### config.mk
export PLATFORM = asap7
export DESIGN_NAME = mem_access_unit
export DESIGN_NICKNAME = d
export VERILOG_FILES = /design/src/rtl/mem_access_unit_pkg.sv /design/src/rtl/mem_lane_align.sv /design/src/rtl/mem_access_unit.sv
export SDC_FILE = /design/constraint.sdc
export NUM_CORES = 1
export LEC_CHECK = 0
export BUFFER_PORTS_ARGS = -buffer_cell BUFx2_ASAP7_75t_R
export CORE_ASPECT_RATIO = 1.2
export CORE_UTILIZATION = 40
export CORNER = TC
export DETAILED_ROUTE_END_ITERATION = 7
export PLACE_DENSITY = 0.62
export SKIP_CTS_REPAIR_TIMING = 1
export SYNTH_ARGS = -nofsm -noshare
export SYNTH_HDL_FRONTEND = slang
export SYNTH_SLANG_ARGS = --single-unit
### constraint.sdc
# times in ps, capacitances in fF
create_clock -name clk -period 320 [get_ports clk]
set_input_delay 48 -clock clk [delete_from_list [all_inputs] [get_ports clk]]
set_output_delay 48 -clock clk [all_outputs]
set_load 1 [all_outputs]
### src/rtl/mem_access_unit_pkg.sv
// Shared encodings for the load/store memory initiator: funct3 widths and FSM states.
package mem_access_unit_pkg;

    localparam logic [2:0] F3_B  = 3'b000;
    localparam logic [2:0] F3_H  = 3'b001;
    localparam logic [2:0] F3_W  = 3'b010;
    localparam logic [2:0] F3_BU = 3'b100;
    localparam logic [2:0] F3_HU = 3'b101;

    typedef enum logic [2:0] {
        StIdle,
        StLdRd,
        StStWr,
        StRmwRd,
        StRmwWr,
        StDone,
        StErr
    } state_e;

    // Stores only exist as B/H/W; loads additionally have the unsigned forms.
    function automatic logic f3_illegal(input logic write, input logic [2:0] f3);
        logic bad;
        bad = 1'b1;
        case (f3)
            F3_B, F3_H, F3_W: bad = 1'b0;
            F3_BU, F3_HU:     bad = write;
            default:          bad = 1'b1;
        endcase
        return bad;
    endfunction

    function automatic logic misaligned(input logic [2:0] f3, input logic [1:0] lo);
        logic bad;
        bad = 1'b0;
        case (f3)
            F3_H, F3_HU: bad = lo[0];
            F3_W:        bad = (lo != 2'b00);
            default:     bad = 1'b0;
        endcase
        return bad;
    endfunction

endpackage

### src/rtl/mem_lane_align.sv
// Byte/halfword lane handling: load extract-and-extend and store read-modify-write merge.
module mem_lane_align
    import mem_access_unit_pkg::*;
(
    input  logic [31:0] word,
    input  logic [2:0]  funct3,
    input  logic [1:0]  lane,
    input  logic [31:0] wdata,
    output logic [31:0] load_data,
    output logic [31:0] store_word
);

    logic [7:0]  byte_sel;
    logic [15:0] half_sel;

    always_comb begin
        byte_sel = word[7:0];
        case (lane)
            2'd0:    byte_sel = word[7:0];
            2'd1:    byte_sel = word[15:8];
            2'd2:    byte_sel = word[23:16];
            default: byte_sel = word[31:24];
        endcase
        half_sel = lane[1] ? word[31:16] : word[15:0];
    end

    always_comb begin
        load_data = word;
        case (funct3)
            F3_B:    load_data = {{24{byte_sel[7]}}, byte_sel};
            F3_BU:   load_data = {24'd0, byte_sel};
            F3_H:    load_data = {{16{half_sel[15]}}, half_sel};
            F3_HU:   load_data = {16'd0, half_sel};
            default: load_data = word;
        endcase
    end

    always_comb begin
        store_word = word;
        case (funct3)
            F3_B: begin
                case (lane)
                    2'd0:    store_word[7:0]   = wdata[7:0];
                    2'd1:    store_word[15:8]  = wdata[7:0];
                    2'd2:    store_word[23:16] = wdata[7:0];
                    default: store_word[31:24] = wdata[7:0];
                endcase
            end
            F3_H: begin
                if (lane[1]) begin
                    store_word[31:16] = wdata[15:0];
                end else begin
                    store_word[15:0] = wdata[15:0];
                end
            end
            default: store_word = wdata;
        endcase
    end

endmodule

### src/rtl/mem_access_unit.sv
// Single-outstanding load/store initiator for the word-indexed unified memory.
module mem_access_unit
    import mem_access_unit_pkg::*;
#(
    parameter int unsigned MEM_WORDS = 17001,
    parameter int unsigned ADDR_W    = 32
) (
    input  logic              clk,
    input  logic              rst_n,
    input  logic              req_valid,
    output logic              req_ready,
    input  logic              req_write,
    input  logic [2:0]        req_funct3,
    input  logic [ADDR_W-1:0] req_addr,
    input  logic [31:0]       req_wdata,
    output logic              resp_valid,
    output logic [31:0]       resp_rdata,
    output logic              resp_err,
    output logic [ADDR_W-1:0] mem_address,
    output logic [31:0]       mem_write_data,
    output logic              mem_read,
    output logic              mem_write,
    input  logic [31:0]       mem_rdata
);

    state_e            state_q, state_d;
    logic              write_q;
    logic [2:0]        funct3_q;
    logic [ADDR_W-1:0] addr_q;
    logic [31:0]       wdata_q;
    logic [31:0]       data_q;

    logic [ADDR_W-1:0] req_word;
    logic              req_err;
    logic              accept;
    logic              capture_rdata;
    logic [31:0]       load_data;
    logic [31:0]       merged_word;

    assign req_word = req_addr >> 2;
    assign req_err  = f3_illegal(req_write, req_funct3)
                    | misaligned(req_funct3, req_addr[1:0])
                    | (req_word >= ADDR_W'(MEM_WORDS));
    assign accept   = (state_q == StIdle) && req_valid;

    mem_lane_align u_lane_align (
        .word       (data_q),
        .funct3     (funct3_q),
        .lane       (addr_q[1:0]),
        .wdata      (wdata_q),
        .load_data  (load_data),
        .store_word (merged_word)
    );

    always_ff @(posedge clk or negedge rst_n) begin
        if (!rst_n) begin
            state_q  <= StIdle;
            write_q  <= 1'b0;
            funct3_q <= 3'd0;
            addr_q   <= '0;
            wdata_q  <= 32'd0;
            data_q   <= 32'd0;
        end else begin
            state_q <= state_d;
            if (accept) begin
                write_q  <= req_write;
                funct3_q <= req_funct3;
                addr_q   <= req_addr;
                wdata_q  <= req_wdata;
            end
            if (capture_rdata) begin
                data_q <= mem_rdata;
            end
        end
    end

    always_comb begin
        state_d        = state_q;
        req_ready      = 1'b0;
        resp_valid     = 1'b0;
        resp_err       = 1'b0;
        resp_rdata     = 32'd0;
        mem_read       = 1'b0;
        mem_write      = 1'b0;
        mem_write_data = 32'd0;
        capture_rdata  = 1'b0;
        // Address is parked at zero only while idle, stable for the whole transaction.
        mem_address    = (state_q == StIdle) ? '0 : (addr_q >> 2);

        unique case (state_q)
            StIdle: begin
                req_ready = 1'b1;
                if (req_valid) begin
                    if (req_err) begin
                        state_d = StErr;
                    end else if (!req_write) begin
                        state_d = StLdRd;
                    end else if (req_funct3 == F3_W) begin
                        state_d = StStWr;
                    end else begin
                        state_d = StRmwRd;
                    end
                end
            end
            StLdRd: begin
                mem_read      = 1'b1;
                capture_rdata = 1'b1;
                state_d       = StDone;
            end
            StStWr: begin
                mem_write      = 1'b1;
                mem_write_data = wdata_q;
                state_d        = StDone;
            end
            StRmwRd: begin
                mem_read      = 1'b1;
                capture_rdata = 1'b1;
                state_d       = StRmwWr;
            end
            StRmwWr: begin
                mem_write      = 1'b1;
                mem_write_data = merged_word;
                state_d        = StDone;
            end
            StDone: begin
                resp_valid = 1'b1;
                resp_rdata = write_q ? 32'd0 : load_data;
                state_d    = StIdle;
            end
            StErr: begin
                resp_valid = 1'b1;
                resp_err   = 1'b1;
                state_d    = StIdle;
            end
            default: begin
                state_d = StIdle;
            end
        endcase
    end

endmodule

==> impl_metrics.env, run 1 <==
export IMPL_synth_seq_cells=103
export IMPL_ys_types=37
export IMPL_wl_m2_microns=982
export IMPL_synthTopCellsByArea="DFFASRHQNx1 41%, NOR2x1 14%, AO21x1 13%"
export IMPL_slew_headroom=0.630
export IMPL_clock_sinks=103
export IMPL_crit_arrival_ps=337
export IMPL_setup_ws_ps=-64.9
export IMPL_p_comb_frac=0.647
export IMPL_final_common_cell="BUFx2"
export IMPL_syn_inst=701
export IMPL_route_m3_wl_microns=1520
export IMPL_hold_path_class="in2reg"
export IMPL_routed_wl_microns=2890
export IMPL_final_setup_viol_count=94
export IMPL_p_int_w=0.00187
export IMPL_start_util=0.407
export IMPL_grt_pass1_wl_microns=4000
export IMPL_yosysTopAreaCell="DFFASRHQNx1"
export IMPL_die_h_microns=18.9
export IMPL_holdPathStages=4
export IMPL_critPathMaxFanout=12
export IMPL_worstSetupEndpointType="output pin"
export IMPL_timing_rr_start="state_q[2]"
export IMPL_wire_per_inst_microns=2.26
export IMPL_period_minus_slack_ps=385
export IMPL_r2r_cells=6
export IMPL_power_density_nw_per_um2=23800
export IMPL_avgSynthCellArea_sq_um=0.136
export IMPL_pin_count=204
export IMPL_total_power_w=0.00325
export IMPL_grtUsageTotal=0.104
export IMPL_finalHoldViolCount=0
export IMPL_max_freq_mhz=2600
export IMPL_synthToLayoutAreaGrowth_pct=43.1
export IMPL_fin_crit_sh=1.20
export IMPL_clk_latency_ps=70
export IMPL_drv_cap=0
export IMPL_critPathLaunch="addr_q[1]"
export IMPL_vias=8657
export IMPL_via_per_inst=6.78
export IMPL_dp_slack_ps=7.18
export IMPL_dp_cells=1115
export IMPL_p_clk_frac=0.071
export IMPL_r2r_setup_slack_ps=18
export IMPL_ir_worst_vdd_v=0.00744
export IMPL_hold_path_startpoint="req_valid"
export IMPL_core_area_sq_um=235
export IMPL_final_cells=1277
export IMPL_leakagePower_nw=106
export IMPL_rows=62
export IMPL_slowest_delay_ps=65
export IMPL_path_cells="BUFx6f > BUFx3 > OR3x1 > OA222x2 > OA21x2 > OAI22x1 > BUFx2"
export IMPL_cp_slowest_cell="DFFASRHQNx1"
export IMPL_layout_common_cells="247 x BUFx2, 137 x AO21x1, 125 x NOR2x1"
export IMPL_ys_flop_type="DFFASRHQNx1"
export IMPL_power_share_sequential=0.282
export IMPL_cts_htree_levels=3
export IMPL_netlist_area_leader_share=0.408
export IMPL_grt_max_degree=59
export IMPL_skew_ps=6.20
export IMPL_cp_data_required_time_ps=272
export IMPL_violations="negative setup slack"
export IMPL_grt_setup_unrepaired="true"
export IMPL_first_global_vias=7314
export IMPL_drv_slew=0
export IMPL_fin_setup_tns_ps=-3635
export IMPL_grt_overflow=0
export IMPL_io_buffer_count=201
export IMPL_cts_tree="done"
export IMPL_drc=0
export IMPL_hold_path_end="state_q[0]"
export IMPL_status="finished, violations left"
export IMPL_ys_seq_area_frac=0.408
export IMPL_switchingPower_w=0.00138
export IMPL_drive_gt1_frac=0.487
export IMPL_diodes=0
export IMPL_ant_nets=0
export IMPL_dr_wl_m4_microns=240
export IMPL_hpwl_microns=2080
export IMPL_numCtsBuffers=9
export IMPL_nets=1251
export IMPL_clk_pin_slew_ps=33
export IMPL_synth_area_sq_um=95.6
export IMPL_worstReg2RegEnd="wdata_q[12]"
export IMPL_die_area_sq_um=305
export IMPL_yosysWarnings=1
export IMPL_die_x_microns=16.1
export IMPL_root_buffer="BUFx4"
export IMPL_firstDrtPassIters=4
export IMPL_start_kind="flip-flop"
export IMPL_switching_share=0.425
export IMPL_crit_type="reg2out"
export IMPL_gp_congestion=0.578
export IMPL_worst_pin_slew_ps=118
export IMPL_clk_path_buf_depth=2
export IMPL_synthArstFlopShare=1.00
export IMPL_drt_iter0_drc=182
[per-layer routing]
metal | global-route usage | vias up | part of all wire
M1 | - | 3235 | -
M2 | 0.217 | 4757 | 0.34
M3 | 0.214 | 534 | 0.53
M4 | 0.0352 | 131 | 0.083
M5 | 0.0435 | 0 | 0.050
M6 | 0 | 0 | 0
M7 | 0 | - | 0
[power by group through the flow]
stage | Combinational [W] | Clock, W | Sequential, W
after detailed placement | 0.00175 | 0 | 0.000913
after CTS | 0.00175 | 0.000233 | 0.000903
after floorplan | 0.00133 | 0 | 0.000871
after global placement | 0.00175 | 0 | 0.000915
final | 0.00210 | 0.000231 | 0.000918
after global routing | 0.00219 | 0.000243 | 0.000929
[synth_stat cells, types with 12 or more instances]
| library cell | count |
|---|---|
| NOR2x1 | 151 |
| AO21x1 | 138 |
| DFFASRHQNx1 | 103 |
| BUFx2 | 42 |
| OA21x2 | 36 |
| OAI22x1 | 32 |
| AND2x2 | 25 |
| OR3x1 | 25 |
| NAND2x1 | 21 |
| BUFx3 | 14 |
| OA211x2 | 14 |
| AOI21x1 | 13 |
| AND3x1 | 12 |
| OA22x2 | 12 |
[area by class of cell]
type                    instances  area, sq um
tie cells                     105         4.59
clock inverters                 4        0.612
multi-input cells             524         53.4
clock buffers                  12         1.50
well taps                     124         3.62
repair buffers                392         33.4
inverters                      13        0.714
fillers                      1316         98.2
flip-flops and latches        103         39.0
[flip-flops by register name, indices dropped and copies added, names as in the netlist]
register  cells
wdata_q      32
write_q       1
state_q       3
funct3_q      3
addr_q       32
data_q       32
[metrics by stage]
| stage | util | hold WS, ps | instance area, sq um |
|---|---|---|---|
| 6_report | 0.582 | 7.76 | 137 |
| 5_1_grt | 0.582 | 5.72 | 137 |
| 4_1_cts | 0.512 | -19.0 | 120 |
| 3_5_place_dp | 0.503 | 61.7 | 118 |
| 3_3_place_gp | 0.503 | 62.3 | 118 |
| 2_1_floorplan | - | 26.8 | 100 |
[worst max path at each step]
stage               depth (start not counted)  slack, ps                  to
floorplan                                   6         32      resp_rdata[21]
global placement                            6         14   mem_write_data[6]
detailed placement                          6          7   mem_write_data[2]
CTS                                         6        -75   mem_write_data[2]
global route                                7        -75  mem_write_data[29]
finish                                      7        -65  mem_write_data[29]
[critical path, delay by kind of cell (launching register included)]
family / cells / cell delay [ps]
AOI/OAI and AO/OA: 3 / 78
buffers and inverters: 3 / 82
and+or+nand+nor: 1 / 38
DFF: 1 / 65
[cell families after synthesis]
logic type / Yosys count / share of synthesized area
compound gates: 259 / 0.287
xor+xnor: 1 / 0.00168
buf+inv: 73 / 0.0569
flops: 103 / 0.408
other cells: 2 / 0.000915
simple gates: 263 / 0.245
Note: power is estimated with default switching activity, not from simulation.
==> run 2: changes to the inputs <==
==> constraint.sdc (replaced) <==
# times in ps, capacitances in fF
create_clock -name clk -period 430 [get_ports clk]
set_input_delay 64.5 -clock clk [delete_from_list [all_inputs] [get_ports clk]]
set_output_delay 64.5 -clock clk [all_outputs]
set_load 2 [all_outputs]
==> run 2 against run 1 <==
  * The run now ends clean
  * Total power down 33%
  * Cell area shrank 12%
  * Via count fell by 10%
  * Worst hold slack lost 2.5 ps
  * First-iteration DRC count rose by 13%
==> impl_metrics.env, run 2 (synthesis gave the netlist of run 1 again) <==
export IMPL_grt_overflow=0
export IMPL_period_minus_slack_ps=423
export IMPL_wire_per_inst_microns=2.41
export IMPL_diodes=0
export IMPL_setup_ws_ps=7.22
export IMPL_grt_setup_unrepaired="true"
export IMPL_layout_common_cells="186 x BUFx2, 151 x NOR2x1, 137 x AO21x1"
export IMPL_finalHoldViolCount=0
export IMPL_numCtsBuffers=9
export IMPL_via_per_inst=6.96
export IMPL_worstSetupEndpointType="output pin"
export IMPL_clk_latency_ps=69
export IMPL_io_buffer_count=201
export IMPL_ant_nets=0
export IMPL_holdPathStages=2
export IMPL_synthToLayoutAreaGrowth_pct=25.3
export IMPL_die_h_microns=18.9
export IMPL_firstDrtPassIters=4
export IMPL_max_freq_mhz=2370
export IMPL_nets=1091
export IMPL_root_buffer="BUFx4"
export IMPL_fin_crit_sh=0.983
export IMPL_final_common_cell="BUFx2"
export IMPL_pin_count=204
export IMPL_worst_pin_slew_ps=213
export IMPL_clk_pin_slew_ps=38
export IMPL_status="complete, no violations"
export IMPL_timing_rr_start="state_q[1]"
export IMPL_dp_slack_ps=60.9
export IMPL_clk_path_buf_depth=2
export IMPL_cts_htree_levels=3
export IMPL_drive_gt1_frac=0.366
export IMPL_crit_arrival_ps=358
export IMPL_hpwl_microns=1980
export IMPL_final_setup_viol_count=0
export IMPL_slew_headroom=0.334
export IMPL_critPathMaxFanout=8
export IMPL_gp_congestion=0.576
export IMPL_start_kind="flip-flop"
export IMPL_r2r_cells=6
export IMPL_hold_path_startpoint="mem_rdata[20]"
export IMPL_ir_worst_vdd_v=0.00499
export IMPL_clock_sinks=103
export IMPL_grt_pass1_wl_microns=3840
export IMPL_drv_cap=0
export IMPL_cp_data_required_time_ps=366
export IMPL_drt_iter0_drc=205
export IMPL_cts_tree="done"
export IMPL_reg_top3="addr_q: 32 flops, data_q: 32 flops, wdata_q: 32 flops"
export IMPL_rows=62
export IMPL_grtUsageTotal=0.100
export IMPL_leakagePower_nw=83.5
export IMPL_worstReg2RegEnd="wdata_q[10]"
export IMPL_final_util=0.510
export IMPL_start_util=0.407
export IMPL_first_global_vias=7035
export IMPL_path_cells="BUFx10 > AND2x4 > AO21x2 > NAND2x2 > AO32x2 > OA21x2 > BUFx6f"
export IMPL_hold_path_end="data_q[20]"
export IMPL_grt_max_degree=79
export IMPL_fillers=1355
export IMPL_drv_slew=0
export IMPL_crit_type="reg2out"
export IMPL_routed_wl_microns=2690
export IMPL_core_area_sq_um=235
export IMPL_vias=7777
export IMPL_cp_slowest_cell="DFFASRHQNx1"
export IMPL_power_density_nw_per_um2=18200
export IMPL_slowest_delay_ps=83
export IMPL_skew_ps=5.59
export IMPL_drc=0
export IMPL_die_x_microns=16.1
export IMPL_hold_path_class="in2reg"
export IMPL_r2r_setup_slack_ps=85
export IMPL_die_area_sq_um=305
## run 2: critical path, delay by kind of cell (launching register included)
| family | cells | cell delay, ps |
|---|---|---|
| flip-flops | 1 | 83 |
| AND/OR/NAND/NOR | 2 | 40 |
| buffers and inverters | 2 | 54 |
| AO/OA/AOI/OAI | 3 | 109 |
## run 2: worst max path at each step
stage                from             end
6_report        addr_q[1]  resp_rdata[19]
3_3_place_gp   state_q[2]  resp_rdata[27]
2_1_floorplan  data_q[15]  resp_rdata[21]
4_1_cts        state_q[2]  resp_rdata[19]
5_1_grt         addr_q[1]  resp_rdata[27]
3_5_place_dp   state_q[2]  resp_rdata[19]
## run 2: through the flow
stage	area, sq um	total power (W)	setup TNS, ps	cells	hold WS (ps)
floorplan	100	0.00169	0	804	43.3
CTS	118	0.00213	-386	1103	5.73
global route	120	0.00226	-13.1	1117	0.984
finish	120	0.00218	0	1117	5.30
detailed placement	116	0.00197	0	1087	79.5
global placement	116	0.00196	0	1087	79.3
## run 2: where the power goes
group	leakage [nW]	switching, W	internal [W]
clock network	2.29	0.000109	0.0000585
logic	63.5	0.000682	0.000638
registers	17.7	0.000213	0.000482
## run 2: routing by layer
layer / GRT usage / routed length (microns)
M3: 0.200 / 1310
M4: 0.0401 / 285
M5: 0.0444 / 171
M6: 0 / 0
M2: 0.207 / 923
M7: 0 / 0
## run 2: final cells by class
| cell class | count | area, sq um | area share |
|---|---|---|---|
| Tap cell | 124 | 3.62 | 0.0302 |
| Multi-Input combinational cell | 525 | 51.5 | 0.430 |
| Timing Repair Buffer | 230 | 18.0 | 0.150 |
| Clock buffer | 10 | 1.12 | 0.00937 |
| Inverter | 13 | 0.612 | 0.00511 |
| Tie cell | 105 | 4.59 | 0.0383 |
| Timing Repair inverter | 1 | 0.0437 | 0.000365 |
| Clock inverter | 6 | 1.30 | 0.0108 |
| Sequential cell | 103 | 39.0 | 0.326 |
==> run 3: changes to the inputs <==
==> constraint.sdc (replaced) <==
# times in ps, capacitances in fF
create_clock -name clk -period 430 [get_ports clk]
set_input_delay 86 -clock clk [delete_from_list [all_inputs] [get_ports clk]]
set_output_delay 86 -clock clk [all_outputs]
set_load 2 [all_outputs]
==> run 3 against run 2 <==
  * The run now ends with negative setup slack unresolved
  * Sequential power hardly changed
  * Maximum frequency fell by 3.0%
  * Flip-flop and latch count stayed put
  * Cell area up 1.2%
  * Critical path type unchanged
  * Largest power group unchanged
==> impl_metrics.env, run 3 (synthesis gave the netlist of run 1 again) <==
export IMPL_drc=0
export IMPL_max_freq_mhz=2290
export IMPL_core_area_sq_um=235
export IMPL_worstSetupEndpointType="output pin"
export IMPL_crit_arrival_ps=350
export IMPL_clk_pin_slew_ps=33
export IMPL_cp_slowest_cell="DFFASRHQNx1"
export IMPL_leakagePower_nw=88.6
export IMPL_grt_max_degree=62
export IMPL_ant_nets=0
export IMPL_hpwl_microns=2000
export IMPL_grt_pass1_wl_microns=3910
export IMPL_pin_count=204
export IMPL_diodes=0
export IMPL_timing_rr_start="state_q[2]"
export IMPL_final_setup_viol_count=16
export IMPL_routed_wl_microns=2680
export IMPL_worstReg2RegEnd="wdata_q[20]"
export IMPL_dp_cells=1088
export IMPL_grtUsageTotal=0.102
export IMPL_power_density_nw_per_um2=18400
export IMPL_rows=62
export IMPL_start_kind="flip-flop"
export IMPL_clk_path_buf_depth=2
export IMPL_clk_latency_ps=67
export IMPL_drt_iter0_drc=230
export IMPL_critPathLaunch="addr_q[1]"
export IMPL_die_area_sq_um=305
export IMPL_worst_pin_slew_ps=154
export IMPL_gp_congestion=0.583
export IMPL_reg_top3="addr_q: 32 flops, data_q: 32 flops, wdata_q: 32 flops"
export IMPL_numCtsBuffers=9
export IMPL_die_x_microns=16.1
export IMPL_cts_tree="done"
export IMPL_start_util=0.407
export IMPL_via_per_inst=6.98
export IMPL_total_power_w=0.00223
export IMPL_status="finished, violations left"
export IMPL_vias=7846
export IMPL_r2r_cells=6
export IMPL_wire_per_inst_microns=2.38
export IMPL_fillers=1380
export IMPL_hold_ws_ps=28.6
export IMPL_drive_gt1_frac=0.375
export IMPL_io_buffer_count=201
export IMPL_slew_headroom=0.518
export IMPL_final_cells=1124
export IMPL_first_global_vias=7041
export IMPL_cts_htree_levels=3
export IMPL_violations="negative setup slack"
export IMPL_finalHoldViolCount=0
export IMPL_grt_overflow=0
export IMPL_final_util=0.516
export IMPL_crit_buf_inv=2
export IMPL_setup_ws_ps=-6.00
export IMPL_final_common_cell="BUFx2"
export IMPL_crit_type="reg2out"
export IMPL_cp_data_required_time_ps=344
export IMPL_die_h_microns=18.9
export IMPL_path_cells="BUFx10 > AND2x4 > AO21x2 > NAND2x2 > AO32x2 > OA21x2 > BUFx6f"
export IMPL_critPathMaxFanout=8
export IMPL_critPathTopFamily="compound AO/OA/AOI/OAI gates"
export IMPL_drv_slew=0
export IMPL_firstDrtPassIters=4
export IMPL_root_buffer="BUFx4"
export IMPL_hold_path_class="in2async"
export IMPL_period_minus_slack_ps=436
export IMPL_layout_common_cells="160 x BUFx2, 151 x NOR2x1, 136 x AO21x1"
export IMPL_fin_setup_tns_ps=-77.9
export IMPL_ir_worst_vdd_v=0.00512
export IMPL_skew_ps=3.92
export IMPL_fin_crit_sh=1.01
export IMPL_grt_setup_unrepaired="true"
export IMPL_r2r_setup_slack_ps=113
export IMPL_slowest_delay_ps=80
export IMPL_synthToLayoutAreaGrowth_pct=26.8
export IMPL_clock_sinks=103
export IMPL_nets=1098
export IMPL_drv_cap=0
-- run 3: how the worst max path moves through the flow --
| stage | end | slack [ps] | depth (start not counted) |
|---|---|---|---|
| 2_1_floorplan | resp_rdata[21] | 102 | 6 |
| 3_3_place_gp | resp_rdata[20] | 50 | 7 |
| 3_5_place_dp | resp_rdata[21] | 46 | 7 |
| 4_1_cts | resp_rdata[21] | -34 | 7 |
| 5_1_grt | resp_rdata[26] | -17 | 7 |
| 6_report | resp_rdata[26] | -6 | 7 |
-- run 3: power by group --
part           internal (W)  total, W  switching [W]
clock network     0.0000567  0.000161       0.000104
logic              0.000683   0.00137       0.000691
registers          0.000482  0.000696       0.000214
total               0.00122   0.00223        0.00101
-- run 3: through the flow --
step           cell area [sq um]  worst slack (ps)
2_1_floorplan                100               102
6_report                     121             -6.00
3_3_place_gp                 116              50.2
5_1_grt                      121             -17.5
4_1_cts                      117             -33.8
3_5_place_dp                 116              46.3
-- run 3: area by class of cell --
cell class,count,area [sq um],area share
clock buffers,10,1.12,0.00926
clock inverters,6,0.627,0.00517
inverters,13,0.627,0.00517
multi-input cells,524,51.5,0.425
flip-flops and latches,103,39.0,0.322
well taps,124,3.62,0.0298
tie cells,105,4.59,0.0379
repair buffers,239,20.1,0.166
-- run 3: metal layers --
layer  vias to the layer above  track usage  wire, microns
M7                           -            0              0
M6                           0            0              0
M5                           0       0.0451            169
M4                         133       0.0358            232
M3                         488        0.203           1330
M2                        4296        0.217            946
M1                        2929            -              -
